### src/rtl/div_booth_companion_pkg.sv
// Shared constants, state encoding and two's-complement helpers for the sequential divider.
package div_booth_companion_pkg;

    localparam int unsigned DIV_WIDTH = 32;
    localparam int unsigned DIV_CNT_W = 6;

    typedef enum logic [1:0] {
        StIdle = 2'd0,
        StRun  = 2'd1,
        StFix  = 2'd2,
        StDone = 2'd3
    } div_state_e;

    function automatic logic [DIV_WIDTH-1:0] negate(input logic [DIV_WIDTH-1:0] x);
        return ~x + {{(DIV_WIDTH-1){1'b0}}, 1'b1};
    endfunction

    // The most negative value maps to itself, which is the correct magnitude read as unsigned.
    function automatic logic [DIV_WIDTH-1:0] magnitude(input logic [DIV_WIDTH-1:0] x);
        return x[DIV_WIDTH-1] ? negate(x) : x;
    endfunction

endpackage

### src/rtl/div_booth_companion_div_step.sv
// One restoring-division iteration: shift {R,Q} left, trial-subtract D, keep or restore.
module div_booth_companion_div_step #(
    parameter int unsigned WIDTH = 32
) (
    input  logic [WIDTH-1:0] r_i,
    input  logic [WIDTH-1:0] q_i,
    input  logic [WIDTH-1:0] d_i,
    output logic [WIDTH-1:0] r_o,
    output logic [WIDTH-1:0] q_o
);

    logic [WIDTH:0] r_sh;
    logic [WIDTH:0] trial;

    always_comb begin
        r_sh  = {r_i, q_i[WIDTH-1]};
        trial = r_sh - {1'b0, d_i};
        // R < D <= 2^(WIDTH-1), so the top bit of the shifted R is zero and trial[WIDTH] is a sign.
        if (!trial[WIDTH]) begin
            r_o = trial[WIDTH-1:0];
            q_o = {q_i[WIDTH-2:0], 1'b1};
        end else begin
            r_o = r_sh[WIDTH-1:0];
            q_o = {q_i[WIDTH-2:0], 1'b0};
        end
    end

endmodule

### src/rtl/div_booth_companion.sv
// Sequential signed divider: magnitudes through restoring division, then sign fix-up.
// Lo receives the quotient and Hi the remainder, as for MIPS DIV.
module div_booth_companion
    import div_booth_companion_pkg::*;
#(
    parameter int unsigned WIDTH = DIV_WIDTH,
    parameter int unsigned CNT_W = DIV_CNT_W
) (
    input  logic             clk,
    input  logic             reset,
    input  logic             resetlocal,
    input  logic [WIDTH-1:0] A,
    input  logic [WIDTH-1:0] B,
    output logic [WIDTH-1:0] Hi,
    output logic [WIDTH-1:0] Lo,
    output logic             done,
    output logic             busy,
    output logic             div0
);

    div_state_e       state_q, state_d;
    logic [CNT_W-1:0] cnt_q, cnt_d;
    logic [WIDTH-1:0] r_q, r_d, q_q, q_d, d_q, d_d;
    logic [WIDTH-1:0] hi_q, hi_d, lo_q, lo_d;
    logic             sgn_q_q, sgn_q_d, sgn_r_q, sgn_r_d;
    logic             done_q, done_d, busy_q, busy_d, div0_q, div0_d;
    logic             dz_q, dz_d;
    logic [WIDTH-1:0] step_r, step_q;

    div_booth_companion_div_step #(
        .WIDTH(WIDTH)
    ) u_step (
        .r_i(r_q),
        .q_i(q_q),
        .d_i(d_q),
        .r_o(step_r),
        .q_o(step_q)
    );

    always_comb begin
        state_d = state_q;
        cnt_d   = cnt_q;
        r_d     = r_q;
        q_d     = q_q;
        d_d     = d_q;
        hi_d    = hi_q;
        lo_d    = lo_q;
        sgn_q_d = sgn_q_q;
        sgn_r_d = sgn_r_q;
        done_d  = done_q;
        busy_d  = busy_q;
        div0_d  = div0_q;
        dz_d    = dz_q;
        if (resetlocal) begin
            q_d     = magnitude(A);
            d_d     = magnitude(B);
            sgn_q_d = A[WIDTH-1] ^ B[WIDTH-1];
            sgn_r_d = A[WIDTH-1];
            r_d     = '0;
            cnt_d   = CNT_W'(WIDTH);
            hi_d    = '0;
            lo_d    = '0;
            done_d  = 1'b0;
            div0_d  = 1'b0;
            // Zero divisor skips the iterations; the flag is raised one edge later from StDone.
            if (B == '0) begin
                state_d = StDone;
                busy_d  = 1'b0;
                dz_d    = 1'b1;
            end else begin
                state_d = StRun;
                busy_d  = 1'b1;
                dz_d    = 1'b0;
            end
        end else begin
            case (state_q)
                StIdle: ;
                StRun: begin
                    r_d   = step_r;
                    q_d   = step_q;
                    cnt_d = cnt_q - CNT_W'(1);
                    if (cnt_d == '0) begin
                        state_d = StFix;
                    end
                end
                StFix: begin
                    lo_d    = sgn_q_q ? negate(q_q) : q_q;
                    hi_d    = sgn_r_q ? negate(r_q) : r_q;
                    done_d  = 1'b1;
                    busy_d  = 1'b0;
                    state_d = StDone;
                end
                StDone: begin
                    if (dz_q) begin
                        done_d = 1'b1;
                        div0_d = 1'b1;
                        dz_d   = 1'b0;
                    end
                end
                default: state_d = StIdle;
            endcase
        end
    end

    always_ff @(posedge clk or negedge reset) begin
        if (!reset) begin
            state_q <= StIdle;
            cnt_q   <= '0;
            r_q     <= '0;
            q_q     <= '0;
            d_q     <= '0;
            hi_q    <= '0;
            lo_q    <= '0;
            sgn_q_q <= 1'b0;
            sgn_r_q <= 1'b0;
            done_q  <= 1'b0;
            busy_q  <= 1'b0;
            div0_q  <= 1'b0;
            dz_q    <= 1'b0;
        end else begin
            state_q <= state_d;
            cnt_q   <= cnt_d;
            r_q     <= r_d;
            q_q     <= q_d;
            d_q     <= d_d;
            hi_q    <= hi_d;
            lo_q    <= lo_d;
            sgn_q_q <= sgn_q_d;
            sgn_r_q <= sgn_r_d;
            done_q  <= done_d;
            busy_q  <= busy_d;
            div0_q  <= div0_d;
            dz_q    <= dz_d;
        end
    end

    assign Hi   = hi_q;
    assign Lo   = lo_q;
    assign done = done_q;
    assign busy = busy_q;
    assign div0 = div0_q;

endmodule

### config.mk
export PLATFORM = ihp-sg13g2
export DESIGN_NAME = div_booth_companion
export DESIGN_NICKNAME = d
export VERILOG_FILES = /design/src/rtl/div_booth_companion_pkg.sv /design/src/rtl/div_booth_companion_div_step.sv /design/src/rtl/div_booth_companion.sv
export SDC_FILE = /design/constraint.sdc
export NUM_CORES = 1
export LEC_CHECK = 0
export BUFFER_PORTS_ARGS = -buffer_cell sg13g2_buf_2
export CAP_MARGIN = 40
export CORE_ASPECT_RATIO = 1.2
export CORE_MARGIN = 22
export CORE_UTILIZATION = 60
export DETAILED_ROUTE_END_ITERATION = 8
export PLACE_DENSITY = 0.79
export SYNTH_ARGS = -nofsm -noshare
export SYNTH_HDL_FRONTEND = slang
export SYNTH_SLANG_ARGS = --single-unit
### constraint.sdc
create_clock -name clk -period 6.4 [get_ports clk]
set_input_delay 1.28 -clock clk [delete_from_list [all_inputs] [get_ports clk]]
set_output_delay 1.28 -clock clk [all_outputs]
set_load 0.005 [all_outputs]
# == Word-level counts from Yosys, hierarchy flattened ==
# Cells that the tools add are included.
# totals
reg_bits,174
latch_bits,0
ram_bits,0
mem_bits_ro,0
inputBits,67
out_inout_bits,67
word_cells,71
memories,0
# classes
addsub,6
mul,0
div_mod_pow,0
n_lt_le_gt_ge,0
n_eq_ne,5
n_shift,0
muxes,31
bitwise,5
n_reduce_logical,11
# ops
cell,count
$mux W32,13
$add A32 B1 Y32 const B,4
$not A32 Y32,4
$sub A33 B32 Y33,1
$logic_not A32 Y1,1
$mux W6,2
$mux W1,11
$reduce_bool A2 Y1,4
$logic_not A6 Y1,1
$mux W2,3
$ne A3 B3 Y1 const B,2
$reduce_and A2 Y1,3
$reduce_bool A3 Y1,2
$sub A6 B1 Y6 const B,1
$eq A2 B2 Y1 const B,2
$pmux W2 S2,1
$eq A2 B1 Y1 const B,1
$pmux W1 S2,1
$xor A1 B1 Y1,1

# == Depth between registers and ports, before layout ==
# Gate-level depths: netlist of run 1.
# logic_depth
word_depth,5
depth_mapped,16
mapped_depth_nobuf,11

# == Modules after synthesis ==
# Synthesis of run 1 repeated with hierarchy kept, for this count alone.
# hier_totals
cells_unflattened,2085
hier_area_um2,27460.8
# modules_own_cells
module,n_inst,cells_each,area_per_inst_um2,seq_area_each_um2
div_booth_companion,1,1205,18719.6,8524.1
div_booth_companion_div_step,1,880,8741.2,0.0

# == Worst setup path before layout of run 1 ==
# OpenSTA, ideal clock, no wires.
# synth_timing
path_type,input-to-reg
from,in B[0]
to,reg d_q[30]
setup_ps,128
t_arrival_ps,2932
required_ps,6272
slack_ps,3340
stages,12
n_path_buf,1
cell_sequence,nor4_2 > nand4_1 > nor4_2 > nand2b_2 > or4_1 > buf_2 > or4_1 > nor3_2 > nand3b_1 > o21ai_1 > xor2_1 > a21oi_1
# synth_between
elab_chain_len,3
# synth_rtl
element,line_no,rtl
start: declaration,div_booth_companion.sv:13,"input logic [WIDTH-1:0] B,"
$not A32 Y32,div_booth_companion_pkg.sv:15,"return ~x + {{(DIV_WIDTH-1){1'b0}}, 1'b1};"
$add A32 B1 Y32,div_booth_companion_pkg.sv:15,
$mux W32,div_booth_companion_pkg.sv:20,return x[DIV_WIDTH-1] ? negate(x) : x;
end signal: assignment,div_booth_companion.sv:111,d_q <= '0;
end signal: assignment,div_booth_companion.sv:125,d_q <= d_d;
end: declaration,div_booth_companion.sv:23,"logic [WIDTH-1:0] r_q, r_d, q_q, q_d, d_q, d_d;"
# Every way passes these cells.
# A chain may end at the register's enable or synchronous reset.

# == Final worst setup path of run 1 ==
# Ends and elaborated chain as after synthesis.

==> results of run 1 <==
## where the power goes
part / switching, mW / internal, mW / total (mW)
combinational: 0.297 / 0.223 / 0.520
sequential: 0.0811 / 1.58 / 1.66
clock: 0.361 / 0.748 / 1.11
## cells in the mapped netlist
cell type	instances	share of area
a21o_1	10	0.0060
a21oi_1	105	0.045
a221oi_1	13	0.0090
a22oi_1	9	0.0046
and2_1	6	0.0026
and3_1	19	0.011
and4_1	2	0.0014
buf_1	97	0.033
buf_16	2	0.0043
buf_2	13	0.0056
buf_4	4	0.0028
buf_8	4	0.0045
dfrbpq_1	174	0.41
inv_1	65	0.017
mux2_1	25	0.022
nand2_1	188	0.065
nand2_2	1	0.00052
nand2b_1	42	0.018
nand2b_2	1	0.00069
nand3_1	14	0.0060
nand3b_1	3	0.0018
nand4_1	12	0.0062
nor2_1	113	0.039
nor2b_1	48	0.021
nor3_1	62	0.027
nor3_2	1	0.00078
nor4_1	14	0.0072
nor4_2	10	0.010
o21ai_1	195	0.084
or2_1	18	0.0078
or3_1	11	0.0066
or4_1	10	0.0069
or4_2	1	0.00078
xnor2_1	85	0.059
xor2_1	83	0.057
## through the flow
stage | setup slack [ns] | hold WS, ns
6_report | 3.18 | 0.278
5_1_grt | 2.87 | 0.296
4_1_cts | 3.20 | 0.284
3_5_place_dp | 2.83 | 0.276
3_3_place_gp | 2.92 | 0.271
2_1_floorplan | 3.34 | 0.269
## registers in the layout (all words and copies together), names as in the netlist
name     count
Hi          32
Lo          32
d_q         32
q_q         32
r_q         32
cnt_q        6
state_q      2
busy         1
div0         1
done         1
dz_q         1
sgn_q_q      1
sgn_r_q      1
## critical path: stages
cell and delay, ns:
buf_2 0.08, nor4_2 0.20, nand4_1 0.25, nor4_2 0.18, nand2b_2 0.13, or4_1 0.32
or4_1 0.26, nor3_2 0.11, nand3b_1 0.27, o21ai_1 0.17, xor2_1 0.13, a21oi_1 0.06
## area by class of cell
type	instances	area share
Multi-Input combinational cell	1101	0.470
Timing Repair Buffer	251	0.0874
Inverter	65	0.0150
Clock buffer	49	0.0637
Sequential cell	174	0.361
Clock inverter	14	0.00323
## layer usage
layer | wire (um) | global-route usage | up-vias
Metal1 | - | - | 5387
Metal2 | 22300 | 0.265 | 4748
Metal3 | 18200 | 0.160 | 252
Metal4 | 1610 | 0.00183 | 2
Metal5 | 1 | 0 | -
## cells in the final DEF (no fill, tap or decap), types with 11 or more instances in the layout
cell / instances
nor2_1: 113
a21oi_1: 105
xor2_1: 83
buf_1: 118
and3_1: 19
mux2_1: 25
nand3_1: 14
dfrbpq_1: 174
buf_16: 16
buf_2: 133
nand2b_1: 42
nand2_1: 188
nand4_1: 12
buf_8: 33
nor3_1: 62
or2_1: 18
inv_1: 79
a221oi_1: 13
nor4_1: 14
o21ai_1: 195
xnor2_1: 85
or3_1: 11
nor2b_1: 48
## worst paths after layout
kind                                  endpoint  slack [ns]  cells after the start
hold / removal              Lo[12]$_DFFE_PN0P_        0.28                      2
setup reg to reg            r_q[1]$_DFFE_PN0P_        3.19                     13
setup / recovery           d_q[30]$_DFFE_PN0P_        3.18                     12
min in group asynchronous  r_q[18]$_DFFE_PN0P_        1.15                      1
hold reg to reg             Lo[12]$_DFFE_PN0P_        0.28                      2
max in group asynchronous   Lo[25]$_DFFE_PN0P_        4.07                      6
## kinds of logic after synthesis
| family | synth area share |
|---|---|
| and+or+nand+nor | 0.241 |
| AOI/OAI and AO/OA | 0.149 |
| buffers and inverters | 0.0675 |
| DFF | 0.405 |
| xor gates and xnor gates | 0.116 |
| muxes | 0.0216 |
==> out/metrics.cfg, run 1 <==
[status]
status = finished with violations
violations = fanout limit

[drt]
drt_wl_total_um = 42100
drt_iter0_markers = 539
vias = 10400
post_drt_via_cell_ratio = 6.28
wire_per_inst_um = 25.4
first_pass_iters = 4
ant_nets = 0
post-route-drc-count = 0

[layout]
antenna-diode-count = 0
drive_gt1_frac = 0.119
seqCellArea_mm2 = 0.00852
syn_to_final_growth_pct = 12.3
fill_cells = 1720
final_area_mm2 = 0.0236
multiInputGateArea_mm2 = 0.0111
nNetsFinal = 1709
stdcell_count = 1654
fin_util = 0.679

[timing]
maxSlewViolCount = 0
period_minus_slack_ns = 3.22
rsz0062_at_grt = no
finalCritPeriodShare = 0.503
tightest_slew_ns = 0.563
fmax_ghz = 0.311
slew_headroom = 0.776
fin_skew_ns = 0.00844
hold_viol_final = 0
finalSetupTns_ns = 0
drv_fanout = 1
setup-violations-final = 0

[global_route]
grt_first_pass_wirelength_um = 65800
grt_overflow_total = 0
grt_pass1_vias = 10200
antenna_found_initial = 0
track_usage = 0.104
grt_max_degree = 17

[yosys]
syn_avg_cell_area_um2 = 14.4
yosysWarnings = 1
ys_seq_elements = 174
syn_inst = 1460
synth_seq_area_share = 0.405
yosysUniqueCellTypes = 35
syn-num-nets = 1527
netlist_area_mm2 = 0.0210

[clock_network]
cts_tree = done
cts_hold_buf = 0
postCtsSetupBuffers = 0
cts_root_buf = buf_8
clock-sinks = 174
clk_pin_slew_ns = 0.03
cts_resized = 0
cts_buffer_depth = 3
cts_made_buffers = 49
h-tree-depth = 5
clock_latency_ns = 0.38

[placement]
port_buffers = 133
place_area_mm2 = 0.0220
dp_hpwl_um = 32900
gp_congestion = 0.518
place_inst = 1591

[critical_path]
path_class = in -> reg
critPathMaxFanout = 6
cp-startpoint = B[0]
crit_required_ns = 6.65
critPathLaunchType = primary input
r2r_start = r_q[2]$_DFFE_PN0P_
worst_ep_arrival_time_ns = 3.47
crit_path_end_kind = flip-flop

[job]
drv_cap = 0

[die]
die_x_um = 215
coreArea_mm2 = 0.0348
taps = 0
io_pins = 134
dieArea_mm2 = 0.0535
die_height_um = 249
initial_core_util = 0.605
placementRows = 54

[pwr]
vdd_drop_max_uv = 2760
total_power_mw = 3.29
p_per_area_mw_per_mm2 = 139
power.leakage_nw = 841

[min_path]
min_from = Lo[12]$_DFFE_PN0P_
hp-class = reg -> reg

Note: power is estimated with default switching activity, not from simulation.
==> run 2: changes to the inputs <==
Clock period 6.4 ns to 3.15 ns, I/O delays scaled along.
==> run 2 against run 1 <==
Compared with the run above:
- the flow still finishes with violations (fanout limit)
- global-route usage grew 0.17 points
- clock skew grew 0.0010 ns
- design area grew 0.41%
- power grew 100%
- first-iteration DRC count shrank 16%
- final cell count grew 0.54%
- count of clock-buffer cells in the layout is the same
- sequential cell count is the same
- die area is the same
==> out/metrics.cfg, run 2 (synthesis results as in run 1) <==
[status]
status = finished with violations
violations = fanout limit

[critical_path]
r2r_end = r_q[3]$_DFFE_PN0P_
critPathMaxFanout = 8  ; +2
slowest_delay_ns = 0.35  ; +0.03 ns
reg2reg_slack_ns = 0.45  ; -2.74 ns
crit_required_ns = 3.40  ; -3.25 ns
cp_slowest_cell = a221oi_1
path_class = reg -> reg
cp-startpoint = r_q[2]$_DFFE_PN0P_
path_cells = nor2b_1 > a221oi_1 > a221oi_1 > o21ai_1 > a221oi_1 > and3_1 > nor4_1 > nor4_1 > buf_2 > buf_4 > nor2_1 > xnor2_1 > a21oi_1
critPathLaunchType = flip-flop
critPathBufInv = 2  ; +1
reg2regPathDepth = 13  ; unchanged
path_common_cell = a221oi_1
crit_path_end_kind = flip-flop
worst_ep_arrival_time_ns = 2.95  ; -0.52 ns
crit_family = compound AO/OA/AOI/OAI gates
r2r_start = r_q[2]$_DFFE_PN0P_

[placement]
port_buffers = 133  ; unchanged
place_inst = 1600  ; +0.57%
gp_congestion = 0.518  ; about the same
pre_cts_ws_ns = 0.256  ; -2.58 ns
place_area_mm2 = 0.0221  ; +0.44%
dp_hpwl_um = 33100  ; +0.47%

[clock_network]
cts_tree = done
clock-sinks = 174  ; unchanged
cts_hold_buf = 0  ; unchanged
h-tree-depth = 5  ; unchanged
clk_pin_slew_ns = 0.03  ; about the same
cts_root_buf = buf_8
postCtsSetupBuffers = 0  ; unchanged
cts_resized = 0  ; unchanged
cts_made_buffers = 49  ; unchanged
cts_buffer_depth = 3  ; unchanged
clock_latency_ns = 0.37  ; about the same

[die]
die_x_um = 215  ; unchanged
coreArea_mm2 = 0.0348  ; unchanged
dieArea_mm2 = 0.0535  ; unchanged
taps = 0  ; unchanged
initial_core_util = 0.605  ; unchanged
placementRows = 54  ; unchanged
io_pins = 134  ; unchanged
die_height_um = 249  ; unchanged

[layout]
final_area_mm2 = 0.0237  ; +0.41%
mostFrequentLayoutCell = o21ai_1
final_cell_mix = o21ai_1, nand2_1, dfrbpq_1, buf_2, buf_1
stdcell_count = 1663  ; +0.54%
nNetsFinal = 1718  ; +0.53%
syn_to_final_growth_pct = 12.7
antenna-diode-count = 0  ; unchanged
drive_gt1_frac = 0.121  ; +0.00297
fin_util = 0.682  ; +0.00277

[min_path]
whs_path_depth = 2  ; unchanged
hp-class = reg -> reg
hold_end = Lo[1]$_DFFE_PN0P_
min_from = Lo[1]$_DFFE_PN0P_

[timing]
setup-violations-final = 0  ; unchanged
hold_viol_final = 0  ; unchanged
setup_ws_ns = 0.445  ; -2.74 ns
drv_fanout = 1  ; unchanged
period_minus_slack_ns = 2.70
fin_hold_ws_ns = 0.281  ; +0.00295 ns
rsz0062_at_grt = no
slew_headroom = 0.848  ; +0.0721
finalSetupTns_ns = 0  ; unchanged
fmax_ghz = 0.370
tightest_slew_ns = 0.382  ; -0.181 ns
finalCritPeriodShare = 0.859
maxSlewViolCount = 0  ; unchanged
fin_skew_ns = 0.00947  ; +0.00103 ns

[drt]
vias = 10500  ; +1.1%
post_drt_via_cell_ratio = 6.32  ; +0.56%
wire_per_inst_um = 25.6  ; +0.48%
post-route-drc-count = 0  ; unchanged
ant_nets = 0  ; unchanged
drt_iter0_markers = 451  ; -16%
first_pass_iters = 5  ; +1
drt_wl_total_um = 42500  ; +1.0%

[pwr]
swShare = 0.226  ; +0.00117
total_power_mw = 6.70  ; +100%
vdd_drop_max_uv = 3900  ; +42%
internal-power_mw = 5.19  ; +100%
p_seq_frac = 0.503  ; about the same
p_per_area_mw_per_mm2 = 283  ; +100%
power.leakage_nw = 841  ; about the same
power.share.clock = 0.337  ; about the same
combPwrFrac = 0.161  ; +0.003
switching_power_mw = 1.51  ; +100%

[global_route]
antenna_found_initial = 0  ; unchanged
grt_max_degree = 17  ; unchanged
track_usage = 0.106  ; +0.00165
grt_pass1_vias = 10200  ; +0.13%
grt_first_pass_wirelength_um = 66900  ; +1.7%
grt_overflow_total = 0  ; unchanged

[job]
drv_cap = 0  ; unchanged

==> run 2: power by group through the flow <==
stage / clock network (mW) / registers, mW / logic, mW
2_1_floorplan: 0 / 3.29 / 0.878
3_3_place_gp: 0 / 3.38 / 1.03
3_5_place_dp: 0 / 3.39 / 1.05
4_1_cts: 2.27 / 3.37 / 1.07
5_1_grt: 2.37 / 3.39 / 1.19
6_report: 2.26 / 3.37 / 1.08
==> run 2: layout make-up <==
cell class / instances / area, um2
fillers: 1710 / 11100
clock buffers: 49 / 1500
multi-input cells: 1101 / 11100
repair buffers: 260 / 2160
inverters: 65 / 354
clock inverters: 14 / 76.2
flip-flops and latches: 174 / 8520
==> run 2: worst max-delay path by stage <==
stage / slack, ns / depth (start not counted) / end
after floorplan: 0.74 / 12 / d_q[30]$_DFFE_PN0P_
final: 0.45 / 13 / r_q[3]$_DFFE_PN0P_
after CTS: 0.49 / 13 / r_q[3]$_DFFE_PN0P_
after detailed placement: 0.26 / 12 / d_q[30]$_DFFE_PN0P_
after global placement: 0.32 / 12 / d_q[30]$_DFFE_PN0P_
after global routing: 0.25 / 13 / r_q[3]$_DFFE_PN0P_
==> run 2: tightest hold or removal path, stage by stage, from the launching register on <==
cell	delay [ns]
dfrbpq_1	0.17
nand2_1	0.04
o21ai_1	0.04
==> run 2: layer usage <==
layer | vias up | wire length [um] | part of all wire | GRT usage
Metal4 | 2 | 1650 | 0.039 | 0.00125
Metal3 | 294 | 18000 | 0.42 | 0.159
Metal5 | - | 3 | 0.000071 | 0
Metal2 | 4809 | 22800 | 0.54 | 0.275
Metal1 | 5399 | - | - | -
==> run 3: changes to the inputs <==
Settings changed: BUFFER_PORTS_ARGS -buffer_cell sg13g2_buf_2 to unset, DONT_BUFFER_PORTS set to 1, PLACE_DENSITY 0.79 to 0.74.
==> run 3 against run 2 <==
Compared with the run above:
- the flow still finishes with violations (fanout limit)
- combinational power shrank 13%
- via count fell by 8.0%
- final cell count down 11%
==> out/metrics.cfg, run 3 (synthesis results as in run 1) <==
[status]
status = finished with violations
violations = fanout limit

[pwr]
swShare = 0.215  ; -0.0108
internal-power_mw = 5.15  ; -0.78%
power.share.clock = 0.343  ; +0.006
combPwrFrac = 0.143  ; -0.018
power.leakage_nw = 915  ; +8.8%
p_seq_frac = 0.514  ; +0.011
switching_power_mw = 1.41  ; -6.8%
vdd_drop_max_uv = 3660  ; -6.2%
p_per_area_mw_per_mm2 = 297  ; +4.9%

[layout]
antenna-diode-count = 0  ; unchanged
final_cell_mix = o21ai_1, nand2_1, dfrbpq_1, nor2_1, a21oi_1
nNetsFinal = 1535  ; -11%
drive_gt1_frac = 0.0426  ; -0.0789
syn_to_final_growth_pct = 5.11
mostFrequentLayoutCell = o21ai_1

[timing]
fin_skew_ns = 0.00713  ; -0.00233 ns
fin_hold_ws_ns = 0.297  ; +0.0162 ns
rsz0062_at_grt = no
finalCritPeriodShare = 0.842  ; -0.0165
slew_headroom = 0.828  ; -0.0200
hold_viol_final = 0  ; unchanged
drv_fanout = 1  ; unchanged
setup-violations-final = 0  ; unchanged
period_minus_slack_ns = 2.65  ; -0.0520 ns
finalSetupTns_ns = 0  ; unchanged
maxSlewViolCount = 0  ; unchanged
fmax_ghz = 0.377  ; +2.0%
tightest_slew_ns = 0.432  ; +0.0501 ns

[critical_path]
slowest_delay_ns = 0.40  ; +0.05 ns
path_cells = nor2b_1 > a221oi_1 > a221oi_1 > o21ai_1 > a221oi_1 > nand3_1 > a22oi_1 > nor4_1 > buf_1 > buf_1 > or3_1 > and3_1 > nor3_1
critPathMaxFanout = 8  ; unchanged
critPathBufInv = 2  ; unchanged
path_common_cell = a221oi_1
path_class = reg -> reg
crit_required_ns = 3.39  ; about the same
critPathLaunchType = flip-flop
cp_slowest_cell = a221oi_1
worst_ep_arrival_time_ns = 2.89  ; -0.06 ns
crit_family = compound AO/OA/AOI/OAI gates
crit_path_end_kind = flip-flop

[drt]
first_pass_iters = 4  ; -1
vias = 9661  ; -8.0%
wire_per_inst_um = 26.9  ; +5.2%
post_drt_via_cell_ratio = 6.53  ; +3.3%
drt_wl_total_um = 39800  ; -6.4%
drt_iter0_markers = 541  ; +20%
ant_nets = 0  ; unchanged
post-route-drc-count = 0  ; unchanged

[global_route]
grt_max_degree = 175  ; +158
grt_overflow_total = 0  ; unchanged
busiest_layer = Metal2
grtUsagemetal4 = 0.000917  ; -0.000333
grt_use_metal2 = 0.246  ; -0.0292
antenna_found_initial = 0  ; unchanged
grt_util_metal3 = 0.159  ; about the same
grt_pass1_vias = 9542  ; -6.9%
track_usage = 0.0990  ; -0.00648
grt_first_pass_wirelength_um = 62500  ; -6.6%

[die]
io_pins = 134  ; unchanged
taps = 0  ; unchanged
die_height_um = 249  ; unchanged
initial_core_util = 0.605  ; unchanged
placementRows = 54  ; unchanged
dieArea_mm2 = 0.0535  ; unchanged
coreArea_mm2 = 0.0348  ; unchanged
die_x_um = 215  ; unchanged

[min_path]
hp-class = reg -> reg

[placement]
gp_congestion = 0.526  ; +1.5%
port_buffers = 0  ; -100%
dp_hpwl_um = 29800  ; -9.9%

[clock_network]
cts_resized = 0  ; unchanged
cts_hold_buf = 0  ; unchanged
cts_made_buffers = 49  ; unchanged
h-tree-depth = 5  ; unchanged
cts_buffer_depth = 3  ; unchanged
clock-sinks = 174  ; unchanged
clock_latency_ns = 0.37  ; about the same
cts_tree = done
cts_root_buf = buf_8
clk_pin_slew_ns = 0.03  ; about the same
postCtsSetupBuffers = 0  ; unchanged

[job]
drv_cap = 0  ; unchanged

run 3: cell count changes in the layout (fill, tap and decap cells not counted), sizes merged:
cell  previous run  this run
buf            309       126
run 3: worst paths after layout:
| path | start | end | slack, ns | cells after the start |
|---|---|---|---|---|
| max reg2reg | r_q[2]$_DFFE_PN0P_ | r_q[1]$_DFFE_PN0P_ | 0.50 | 13 |
| max in group asynchronous | reset | r_q[25]$_DFFE_PN0P_ | 2.64 | 0 |
| min | Lo[27]$_DFFE_PN0P_ | Lo[27]$_DFFE_PN0P_ | 0.30 | 2 |
| min in group asynchronous | reset | d_q[7]$_DFFE_PN0P_ | 0.40 | 0 |
| max | r_q[2]$_DFFE_PN0P_ | r_q[1]$_DFFE_PN0P_ | 0.50 | 13 |
| min reg2reg | Lo[27]$_DFFE_PN0P_ | Lo[27]$_DFFE_PN0P_ | 0.30 | 2 |
run 3: worst min-delay path: cells and delay by family (launching register included):
kind	cells	cell delay (ns)
AND/OR/NAND/NOR	1	0.04
flip-flops	1	0.18
AO/OA/AOI/OAI	1	0.04
run 3: power groups by stage:
stage / combinational [mW] / sequential, mW / clock [mW]
floorplan: 0.878 / 3.29 / 0
global placement: 0.900 / 3.39 / 0
detailed placement: 0.922 / 3.39 / 0
CTS: 0.931 / 3.37 / 2.27
global route: 1.04 / 3.39 / 2.37
finish: 0.938 / 3.37 / 2.25
run 3: layer usage:
layer / wire length (um) / part of all wire / vias to the layer above
Metal1: - / - / 5049
Metal2: 20600 / 0.52 / 4400
Metal3: 18100 / 0.46 / 212
Metal4: 1080 / 0.027 / 0
Metal5: 0 / 0 / -
run 3: final cells by class:
cell class                 instances  area, um2
sequential                       174       8520
clock buffer                      49       1500
multi-input combinational       1101      11100
timing repair buffer              77        559
fill                            1784      12700
inverter                          65        354
clock inverter                    14       76.2
run 3: through the flow:
step	std cells	power, mW	instance area [um2]	worst slack, ns	util
after floorplan	1460	4.17	21000	0.740	-
after global placement	1417	4.29	20500	0.438	0.590
after detailed placement	1417	4.31	20500	0.367	0.590
after CTS	1480	6.57	22100	0.491	0.636
after global routing	1480	6.80	22100	0.246	0.636
final	1480	6.56	22100	0.497	0.636
